`config.mk`:
```
export PLATFORM = ihp-sg13g2
export DESIGN_NAME = morse_timing_ctrl_flat
export DESIGN_NICKNAME = d
export VERILOG_FILES = /design/src/rtl/morse_pkg.sv /design/src/rtl/morse_timing_ctrl_if.sv /design/src/rtl/key_edge_sync.sv /design/src/rtl/morse_timing_ctrl.sv /design/src/flat_wrapper.sv
export SDC_FILE = /design/constraint.sdc
export NUM_CORES = 1
export LEC_CHECK = 0
export BUFFER_PORTS_ARGS = -buffer_cell sg13g2_buf_1
export CORE_UTILIZATION = 40
export CTS_BUF_LIST = sg13g2_buf_4
export DETAILED_ROUTE_END_ITERATION = 10
export SYNTH_ARGS = -nofsm -noshare
export SYNTH_HDL_FRONTEND = slang
export SYNTH_SLANG_ARGS = --single-unit
```
`constraint.sdc`:
```
create_clock -name clock -period 3.95 [get_ports clock]
set_clock_uncertainty 0.2 [all_clocks]
set_input_delay 0.79 -clock clock [delete_from_list [all_inputs] [get_ports clock]]
set_output_delay 0.79 -clock clock [all_outputs]
set_load 0.05 [all_outputs]
```
`src/rtl/morse_pkg.sv`:
```
// morse_pkg: symbol codes, FSM states and timer mode helpers shared by the Morse timing controller
package morse_pkg;
  typedef enum logic [1:0] {S_CFG, S_GAP, S_PRESS} state_t;
  localparam logic [1:0] SYM_DOT = 2'b00;
  localparam logic [1:0] SYM_DASH = 2'b01;
  localparam logic [1:0] SYM_LETTER = 2'b10;
  localparam logic [1:0] SYM_WORD = 2'b11;
  localparam logic [1:0] MODE_DEFAULT = 2'b01;
  localparam logic [1:0] MODE_ALIAS = 2'b10;
  function automatic logic [1:0] norm_mode(input logic [1:0] m);
    return (m == MODE_ALIAS) ? MODE_DEFAULT : m;
  endfunction
endpackage

```
`src/rtl/morse_timing_ctrl_if.sv`:
```
// morse_timing_ctrl_if: valid/ready symbol channel toward the downstream decoder
interface morse_timing_ctrl_if;
  logic sym_valid;
  logic sym_ready;
  logic [1:0] sym_code;
  modport master(output sym_valid, output sym_code, input sym_ready);
  modport slave(input sym_valid, input sym_code, output sym_ready);
endinterface

```
`src/rtl/key_edge_sync.sv`:
```
// key_edge_sync: 2-flop synchronizer with registered rise/fall pulses
module key_edge_sync (
  input  logic clock,
  input  logic rst,
  input  logic key_in,
  output logic level,
  output logic rise,
  output logic fall
);
  logic s1_q, s2_q, s3_q, rise_q, fall_q;
  logic s1_d, s2_d, s3_d, rise_d, fall_d;
  always_comb begin
    s1_d = key_in;
    s2_d = s1_q;
    s3_d = s2_q;
    rise_d = s2_q & ~s3_q;
    fall_d = ~s2_q & s3_q;
  end
  always_ff @(posedge clock) begin
    if (rst) begin
      s1_q <= 1'b0;
      s2_q <= 1'b0;
      s3_q <= 1'b0;
      rise_q <= 1'b0;
      fall_q <= 1'b0;
    end else begin
      s1_q <= s1_d;
      s2_q <= s2_d;
      s3_q <= s3_d;
      rise_q <= rise_d;
      fall_q <= fall_d;
    end
  end
  assign level = s3_q;
  assign rise = rise_q;
  assign fall = fall_q;
endmodule

```
`src/rtl/morse_timing_ctrl.sv`:
```
// morse_timing_ctrl: timer sequencing and key interval classification into buffered Morse symbol events
module morse_timing_ctrl
  import morse_pkg::*;
#(
  parameter int DEBOUNCE_MS = 10,
  parameter int DOT_MAX_MS = 200,
  parameter int LETTER_GAP_MS = 400,
  parameter int WORD_GAP_MS = 1000,
  parameter int CNT_W = 11
) (
  input  logic                       clock,
  input  logic                       rst,
  input  logic [1:0]                 cfg_mode,
  input  logic                       key_in,
  input  logic                       tmr_timeout,
  output logic                       tmr_enable,
  output logic                       tmr_reconfig,
  output logic [1:0]                 tmr_mode,
  morse_timing_ctrl_if.master        sym,
  output logic                       overflow,
  input  logic                       ovf_clr
);
  state_t state_q, state_d;
  logic [CNT_W-1:0] cnt_q, cnt_d, cnt_inc;
  logic letter_q, letter_d, word_q, word_d;
  logic en_q, en_d, rcfg_q, rcfg_d, valid_q, valid_d, ovf_q, ovf_d;
  logic [1:0] mode_q, mode_d, code_q, code_d, mode_n, ev_code;
  logic ev, key_lvl, key_rise, key_fall;
  key_edge_sync u_sync (
    .clock(clock),
    .rst(rst),
    .key_in(key_in),
    .level(key_lvl),
    .rise(key_rise),
    .fall(key_fall)
  );
  always_comb begin
    mode_n = norm_mode(cfg_mode);
    cnt_inc = (&cnt_q) ? cnt_q : cnt_q + CNT_W'(1);
    state_d = state_q;
    cnt_d = cnt_q;
    letter_d = letter_q;
    word_d = word_q;
    mode_d = mode_q;
    en_d = 1'b1;
    rcfg_d = 1'b0;
    ev = 1'b0;
    ev_code = SYM_DOT;
    if (state_q == S_CFG) begin
      mode_d = mode_n;
      rcfg_d = 1'b1;
      en_d = 1'b0;
      cnt_d = '0;
      state_d = key_lvl ? S_PRESS : S_GAP;
    end else if (mode_n != mode_q) begin
      state_d = S_CFG;
      cnt_d = '0;
      letter_d = 1'b0;
      word_d = 1'b0;
    end else if (state_q == S_GAP && key_rise) begin
      cnt_d = '0;
      state_d = S_PRESS;
    end else if (state_q == S_PRESS && key_fall) begin
      cnt_d = '0;
      state_d = S_GAP;
      ev = cnt_q >= CNT_W'(DEBOUNCE_MS);
      ev_code = (cnt_q < CNT_W'(DOT_MAX_MS)) ? SYM_DOT : SYM_DASH;
      letter_d = letter_q | ev;
    end else if (tmr_timeout) begin
      cnt_d = cnt_inc;
      if (state_q == S_GAP && letter_q && cnt_inc == CNT_W'(LETTER_GAP_MS)) begin
        ev = 1'b1;
        ev_code = SYM_LETTER;
        letter_d = 1'b0;
        word_d = 1'b1;
      end else if (state_q == S_GAP && word_q && cnt_inc == CNT_W'(WORD_GAP_MS)) begin
        ev = 1'b1;
        ev_code = SYM_WORD;
        word_d = 1'b0;
      end
    end
    valid_d = valid_q & ~sym.sym_ready;
    code_d = code_q;
    ovf_d = ovf_q & ~ovf_clr;
    if (ev && !valid_d) begin
      valid_d = 1'b1;
      code_d = ev_code;
    end else if (ev) begin
      ovf_d = 1'b1;
    end
  end
  always_ff @(posedge clock) begin
    if (rst) begin
      state_q <= S_CFG;
      cnt_q <= '0;
      letter_q <= 1'b0;
      word_q <= 1'b0;
      mode_q <= MODE_DEFAULT;
      en_q <= 1'b0;
      rcfg_q <= 1'b0;
      valid_q <= 1'b0;
      code_q <= SYM_DOT;
      ovf_q <= 1'b0;
    end else begin
      state_q <= state_d;
      cnt_q <= cnt_d;
      letter_q <= letter_d;
      word_q <= word_d;
      mode_q <= mode_d;
      en_q <= en_d;
      rcfg_q <= rcfg_d;
      valid_q <= valid_d;
      code_q <= code_d;
      ovf_q <= ovf_d;
    end
  end
  assign tmr_enable = en_q;
  assign tmr_reconfig = rcfg_q;
  assign tmr_mode = mode_q;
  assign sym.sym_valid = valid_q;
  assign sym.sym_code = code_q;
  assign overflow = ovf_q;
endmodule
```
`src/flat_wrapper.sv`:
```
// flat-port wrapper written by rule: the top's interface ports become plain ports
module morse_timing_ctrl_flat import morse_pkg::*;
#(
  parameter int DEBOUNCE_MS = 10,
  parameter int DOT_MAX_MS = 200,
  parameter int LETTER_GAP_MS = 400,
  parameter int WORD_GAP_MS = 1000,
  parameter int CNT_W = 11
)
  (clock, rst, cfg_mode, key_in, tmr_timeout, tmr_enable, tmr_reconfig, tmr_mode, overflow, ovf_clr, sym_sym_valid, sym_sym_code, sym_sym_ready);
  morse_timing_ctrl_if sym_i ();
  input  logic clock;
  input  logic rst;
  input  logic [1:0] cfg_mode;
  input  logic key_in;
  input  logic tmr_timeout;
  output logic tmr_enable;
  output logic tmr_reconfig;
  output logic [1:0] tmr_mode;
  output logic overflow;
  input  logic ovf_clr;
  output wire logic [$bits(sym_i.sym_valid)-1:0] sym_sym_valid;
  output wire logic [$bits(sym_i.sym_code)-1:0] sym_sym_code;
  input wire logic [$bits(sym_i.sym_ready)-1:0] sym_sym_ready;
  assign sym_sym_valid = sym_i.sym_valid;
  assign sym_sym_code = sym_i.sym_code;
  assign sym_i.sym_ready = sym_sym_ready;
  morse_timing_ctrl #(.DEBOUNCE_MS(DEBOUNCE_MS), .DOT_MAX_MS(DOT_MAX_MS), .LETTER_GAP_MS(LETTER_GAP_MS), .WORD_GAP_MS(WORD_GAP_MS), .CNT_W(CNT_W)) u_core (.clock(clock), .rst(rst), .cfg_mode(cfg_mode), .key_in(key_in), .tmr_timeout(tmr_timeout), .tmr_enable(tmr_enable), .tmr_reconfig(tmr_reconfig), .tmr_mode(tmr_mode), .sym(sym_i), .overflow(overflow), .ovf_clr(ovf_clr));
endmodule
```
==> impl_metrics.yaml, run 1 <==
final_layout:
  final_layout_size_suffix_gt1_share_pct: 4.44
  syn2layout_area_growth_pct: 10.7
  seq_area_sq_mm: 0.00137
  nFillCells: 433
  multi_input_area_sq_mm: 0.00130
  diodes: 0
  final_nets: 235
detailed_routing:
  drt_iter0_markers: 120
  dr.pass1.iters: 4
  wl_mm: 4.31
  drc: 0
  ant_nets: 0
  vias_per_cell: 5.76
  wl_per_cell_um: 19.2
  vias: 1295
worst_hold_path:
  holdCritPathClass: "reg2reg"
  hp-start: "u_core.u_sync.s2_q"
  min_to: "u_core.u_sync.fall"
  worstHoldPathCells: 1
worst_setup_path:
  cp-startpoint: "cfg_mode[0]"
  rr_startpoint: "u_core.cnt_q[5]"
  critPathMaxFanout: 8
  cp.arrival_ns: 1.82
  crit_path_start_kind: "input port"
  path_class: "in2reg"
  worstReg2RegEnd: "u_core.sym.sym_code[0]"
  r2r_slack_ns: 2.40
  end_kind: "flip-flop"
  critPathRequiredTime_ns: 3.81
  r2r_cells: 6
logic_synthesis:
  synth.top_cell.area_share_pct: 48.1
  synthesis.area_sq_mm: 0.00285
  netlist_instances: 178
  yosysWarnings: 1
  yosysTopAreaCell: "dfrbpq_1"
  synth.most_common_cell: "dfrbpq_1"
  ys_seq_elements: 28
  synth_common_cells: "dfrbpq_1, nand2_1, o21ai_1"
  ys_types: 33
  syn_avg_cell_area_sq_um: 16.0
  synth_flop_cell: "dfrbpq_1"
  ys_top_cells_by_area: "dfrbpq_1, o21ai_1, nand2_1"
  seq_area_frac_synth_pct: 48.1
clock_network:
  cts_setup_buffers: 0
  cts_buffers: 5
  clock_path_buffers: 2
  postCtsHoldBufs: 0
  clock_latency_ns: 0.20
  clockRootBuffer: "buf_4"
  cts_max_level: 2
  tritoncts: "built"
  clkTransAtPathRegs_ns: 0.05
  cts.repair.resized: 0
  clock-sinks: 28
sta:
  finalCriticalPeriod_ns: 1.96
  slew_headroom_pct: 87.9
  setup_tns_ns: 0
  finalHoldViolations: 0
  worst_pin_slew_ns: 0.304
  rsz0062_at_grt: "false"
  final_max_slew_viol_count: 0
  fmax_ghz: 0.509
  period_share_pct: 49.7
  setup_viol: 0
  fanout_violations: 0
floorplanning:
  die_w_um: 119
  fp.dieH_um: 119
  n_tap_cell: 0
  core-area_sq_mm: 0.00667
  num_rows: 21
  die-area_sq_mm: 0.0143
  start_util_pct: 42.7
  pin_count: 16
grt:
  grt_pass1_vias: 1285
  grt-ovfl-total: 0
  antenna_found_initial: 0
  grt_start_max_net_pins: 9
  grt_pass1_wl_mm: 7.21
  grt.total_usage_pct: 4.57
place:
  gp_congestion: 0.478
  port_buffers: 15
  dp_hpwl_mm: 3.37
run_status:
  status: "finished clean"
power_and_ir_drop:
  total_power_w: 0.000544
  powerDensity_mw_per_mm2: 172
  peakVddDrop_mv: 1.36
  p_leak_nw: 222
flow_run:
  max_cap_violations: 0
[routing by layer]
layer / wire, um / GRT usage (%) / up-vias / share of wire [%]
Metal1: - / - / 719 / -
Metal2: 2250 / 11.7 / 560 / 52
Metal3: 1940 / 7.16 / 16 / 45
Metal4: 118 / 0 / 0 / 2.7
Metal5: 0 / 0 / - / 0
[through the flow]
step / std cells / hold slack [ns] / utilization (%) / worst slack [ns] / cell area (sq um)
after floorplan: 205 / 0.0321 / - / 2.01 / 3050
after global placement: 220 / 0.0368 / 46.2 / 1.86 / 3080
after detailed placement: 220 / 0.0416 / 46.2 / 1.77 / 3080
after CTS: 225 / 0.0548 / 47.3 / 1.97 / 3160
after global routing: 225 / 0.0733 / 47.3 / 1.81 / 3160
final: 225 / 0.0545 / 47.3 / 1.99 / 3160
[cells in the final DEF (no fill, tap or decap), types with 2 or more instances in the layout]
| master | netlist | routed |
|---|---|---|
| a21oi_1 | 12 | 12 |
| dfrbpq_1 | 28 | 28 |
| buf_1 | 4 | 24 |
| o21ai_1 | 17 | 17 |
| and4_1 | 7 | 7 |
| nor3_1 | 8 | 8 |
| nand4_1 | 4 | 4 |
| nor2_1 | 14 | 14 |
| a221oi_1 | 3 | 3 |
| nand2b_1 | 4 | 4 |
| nand2_1 | 18 | 18 |
| nor2b_1 | 9 | 9 |
| buf_4 | 1 | 5 |
| nor4_1 | 3 | 3 |
| nand3_1 | 10 | 10 |
| inv_1 | 6 | 6 |
| a22oi_1 | 3 | 3 |
| and2_1 | 6 | 6 |
| tiehi | 1 | 28 |
| nand3b_1 | 2 | 2 |
| a21o_1 | 2 | 2 |
| or3_1 | 2 | 2 |
[sequential cells by signal, indices dropped and copies added, names as in the netlist, 2 cells and up]
name,cells
u_core.cnt_q,11
u_core.state_q,2
u_core.sym.sym_code,2
u_core.tmr_mode,2
[power by group]
part            total, W  switching, W  internal, W
combinational  0.0000448     0.0000304    0.0000144
sequential      0.000397    0.00000460     0.000392
clock           0.000102     0.0000550    0.0000468
[worst max-delay path by stage]
stage,end,depth (start not counted)
3_3_place_gp,u_core.cnt_q[1],7
5_1_grt,u_core.cnt_q[1],7
2_1_floorplan,u_core.sym.sym_code[0],7
3_5_place_dp,u_core.cnt_q[1],7
6_report,u_core.cnt_q[1],7
4_1_cts,u_core.cnt_q[1],7
[cell families after synthesis]
logic type / count (synthesis) / synth area share [%]
xor gates and xnor gates: 2 / 1.02
other: 1 / 0.255
AOI/OAI and AO/OA: 38 / 13.3
buffers and inverters: 15 / 5.98
and+or+nand+nor: 93 / 30.7
DFF: 28 / 48.1
muxes: 1 / 0.637
[critical path, stage by stage]
cell and delay (ns):
buf_1 0.10, xor2_1 0.12, a221oi_1 0.12, a21oi_2 0.15
nand3b_1 0.19, buf_1 0.19, nor3_1 0.15
[layout make-up]
cell class	count	area share [%]
inverters	6	1.04
tie cells	28	6.44
repair buffers	24	5.52
multi-input cells	134	41.2
clock buffers	5	2.30
flip-flops and latches	28	43.5
(Power assumes the default switching activity.)
==> run 2, diff against run 1 <==
- ABC_AREA: default -> 1
- clock period: 3.95 -> 1.78 ns (I/O delays scaled with it)
==> impl_metrics.yaml, run 2 <==
run_status:
  status: "complete, but fails checks"
  violations: "setup timing"
grt:
  grt-ovfl-total: 0
  grt_pass1_wl_mm: 7.93
  grt.total_usage_pct: 4.98
  grt_start_max_net_pins: 9
  antenna_found_initial: 0
  grt_pass1_vias: 1453
final_layout:
  final_layout_size_suffix_gt1_share_pct: 8.58
  layout_commonest_cell: "buf_1"
  seq_area_sq_mm: 0.00138
  largest_reg_flops: 11
  syn2layout_area_growth_pct: 19.6
  multi_input_area_sq_mm: 0.00126
  final_cell_mix: "buf_1, inv_1, tiehi"
  fin_util_pct: 51.2
  final_nets: 278
  diodes: 0
  regMostFlops: "u_core.cnt_q"
  nFillCells: 421
clock_network:
  clock_latency_ns: 0.20
  cts_buffers: 5
  clkTransAtPathRegs_ns: 0.05
  clock-sinks: 28
  postCtsHoldBufs: 0
  tritoncts: "built"
  clock_path_buffers: 2
  cts_max_level: 2
  clockRootBuffer: "buf_4"
logic_synthesis:
  yosysTopAreaCell: "dfrbpq_1"
  ys_top_cells_by_area: "dfrbpq_1, nand2_1, nor2_1"
  netlist_instances: 199
  synth_common_cells: "inv_1, dfrbpq_1, nand2_1, nor2_1, a21oi_1"
  ys_seq_elements: 28
  syn_avg_cell_area_sq_um: 14.3
  seq_area_frac_synth_pct: 48.4
  synth_flop_cell: "dfrbpq_1"
  synthesis.area_sq_mm: 0.00284
  yosysWarnings: 1
  synth.top_cell.area_share_pct: 48.4
  synth.most_common_cell: "inv_1"
  ys_types: 28
detailed_routing:
  vias_per_cell: 5.21
  route.layer.metal2.wl_mm: 2.46
  wl_metal4_um: 86
  drt_iter0_markers: 90
  wl_per_cell_um: 17.5
  dr.pass1.iters: 4
  drc: 0
  wl_mm: 4.69
  ant_nets: 0
  vias: 1396
  top_layer: "Metal4"
  metal3_length_mm: 2.15
floorplanning:
  start_util_pct: 42.8
  die_w_um: 119
  n_tap_cell: 0
  pin_count: 16
  fp.dieH_um: 119
  num_rows: 21
  die-area_sq_mm: 0.0142
  core-area_sq_mm: 0.00663
worst_setup_path:
  cp.arrival_ns: 1.69
  critPathMaxFanout: 3
  path_class: "reg2reg"
  crit_path_start_kind: "flip-flop"
  critPathRequiredTime_ns: 1.65
  end_kind: "flip-flop"
sta:
  slew_headroom_pct: 91.2
  finalHoldViolations: 0
  fanout_violations: 0
  fin_ws_ns: -0.0437
  setup_viol: 3
  fmax_ghz: 0.548
  finalCriticalPeriod_ns: 1.82
  final_max_slew_viol_count: 0
  rsz0062_at_grt: "true"
  period_share_pct: 102
  worst_pin_slew_ns: 0.221
worst_hold_path:
  holdCritPathClass: "reg2reg"
place:
  dp_hpwl_mm: 3.69
  gp_congestion: 0.453
  preCtsSetupSlack_ns: 0.0392
  port_buffers: 15
power_and_ir_drop:
  pwr-share-comb_pct: 8.9
  internal-power_w: 0.00101
  switching_power_w: 0.000207
  powerDensity_mw_per_mm2: 358
  p_leak_nw: 206
  switching_share_pct: 17.0
  clock_power_share_pct: 18.7
  seq_power_share_pct: 72.3
  peakVddDrop_mv: 4.57
flow_run:
  max_cap_violations: 0
-- run 2: changes by cell type in the layout (fill, tap and decap cells not counted), moves of 5 or more --
cell	change
o21ai_1	-8
inv_1	+23
nor2_1	+11
and4_1	-7
nand3_1	+5
nand2_1	+7
and2_1	-6
buf_1	+14
-- run 2: logic make-up (layout without fill, tap and decap cells) --
family          after synthesis  after routing  share of synthesized area, %
xor+xnor                      5              5                          2.56
flops                        28             28                          48.4
buf+inv                      35             77                          7.42
simple gates                 96             96                          29.2
compound gates               34             34                          12.2
other cells                   1             28                         0.256
-- run 2: path summary, 6_finish.rpt --
kind	start	endpoint	slack, ns	depth (start not counted)
worst max-delay path	u_core.cnt_q[2]	u_core.word_q	-0.04	12
worst max register to register	u_core.cnt_q[2]	u_core.word_q	-0.04	12
worst min register to register	u_core.u_sync.s2_q	u_core.u_sync.fall	0.06	1
worst min-delay path	u_core.u_sync.s2_q	u_core.u_sync.fall	0.06	1
-- run 2: repair_timing --
item                       CTS  global route
setup endpoints to repair    0             6
gates resized for setup      0             8
hold endpoints to repair     0             0
setup buffers                0             5
-- run 2: layout make-up --
cell class / instances / share of cell area [%]
clock buffer: 5 / 2.14
tie: 28 / 5.99
inverter: 32 / 5.40
timing repair buffer: 40 / 8.66
multi-input combinational: 135 / 37.2
sequential: 28 / 40.6
-- run 2: critical path, cell delays in order (launching register included) --
cell      delay (ns)
dfrbpq_2        0.21
nand3_1         0.13
nor3_2          0.18
nand3_1         0.15
nand2_1         0.06
nand2_1         0.07
o21ai_1         0.17
nand3_1         0.17
buf_1           0.10
nor2b_2         0.09
nor2_1          0.06
nor2_1          0.04
nor3_1          0.07
-- run 2: metal layers --
metal | vias to the layer above | GRT usage (%)
Metal5 | - | 0
Metal4 | 0 | 0
Metal1 | 785 | -
Metal2 | 594 | 12.1
Metal3 | 17 | 8.26
-- run 2: power by group through the flow --
stage	clock network, W	registers [W]	logic (W)
6_report	0.000227	0.000879	0.000109
5_1_grt	0.000268	0.000879	0.000124
4_1_cts	0.000240	0.000878	0.000108
3_5_place_dp	0	0.000890	0.000107
3_3_place_gp	0	0.000889	0.000107
2_1_floorplan	0	0.000901	0.0000608
-- run 2: through the flow --
stage | setup TNS (ns) | cells | power (W) | cell area [sq um] | hold slack [ns]
2_1_floorplan | 0 | 226 | 0.000962 | 3030 | 0.0338
6_report | -0.0535 | 268 | 0.00121 | 3390 | 0.0602
3_3_place_gp | 0 | 258 | 0.000996 | 3260 | 0.0434
3_5_place_dp | 0 | 258 | 0.000997 | 3260 | 0.0523
5_1_grt | -0.894 | 268 | 0.00127 | 3390 | 0.0821
4_1_cts | 0 | 263 | 0.00123 | 3330 | 0.0645
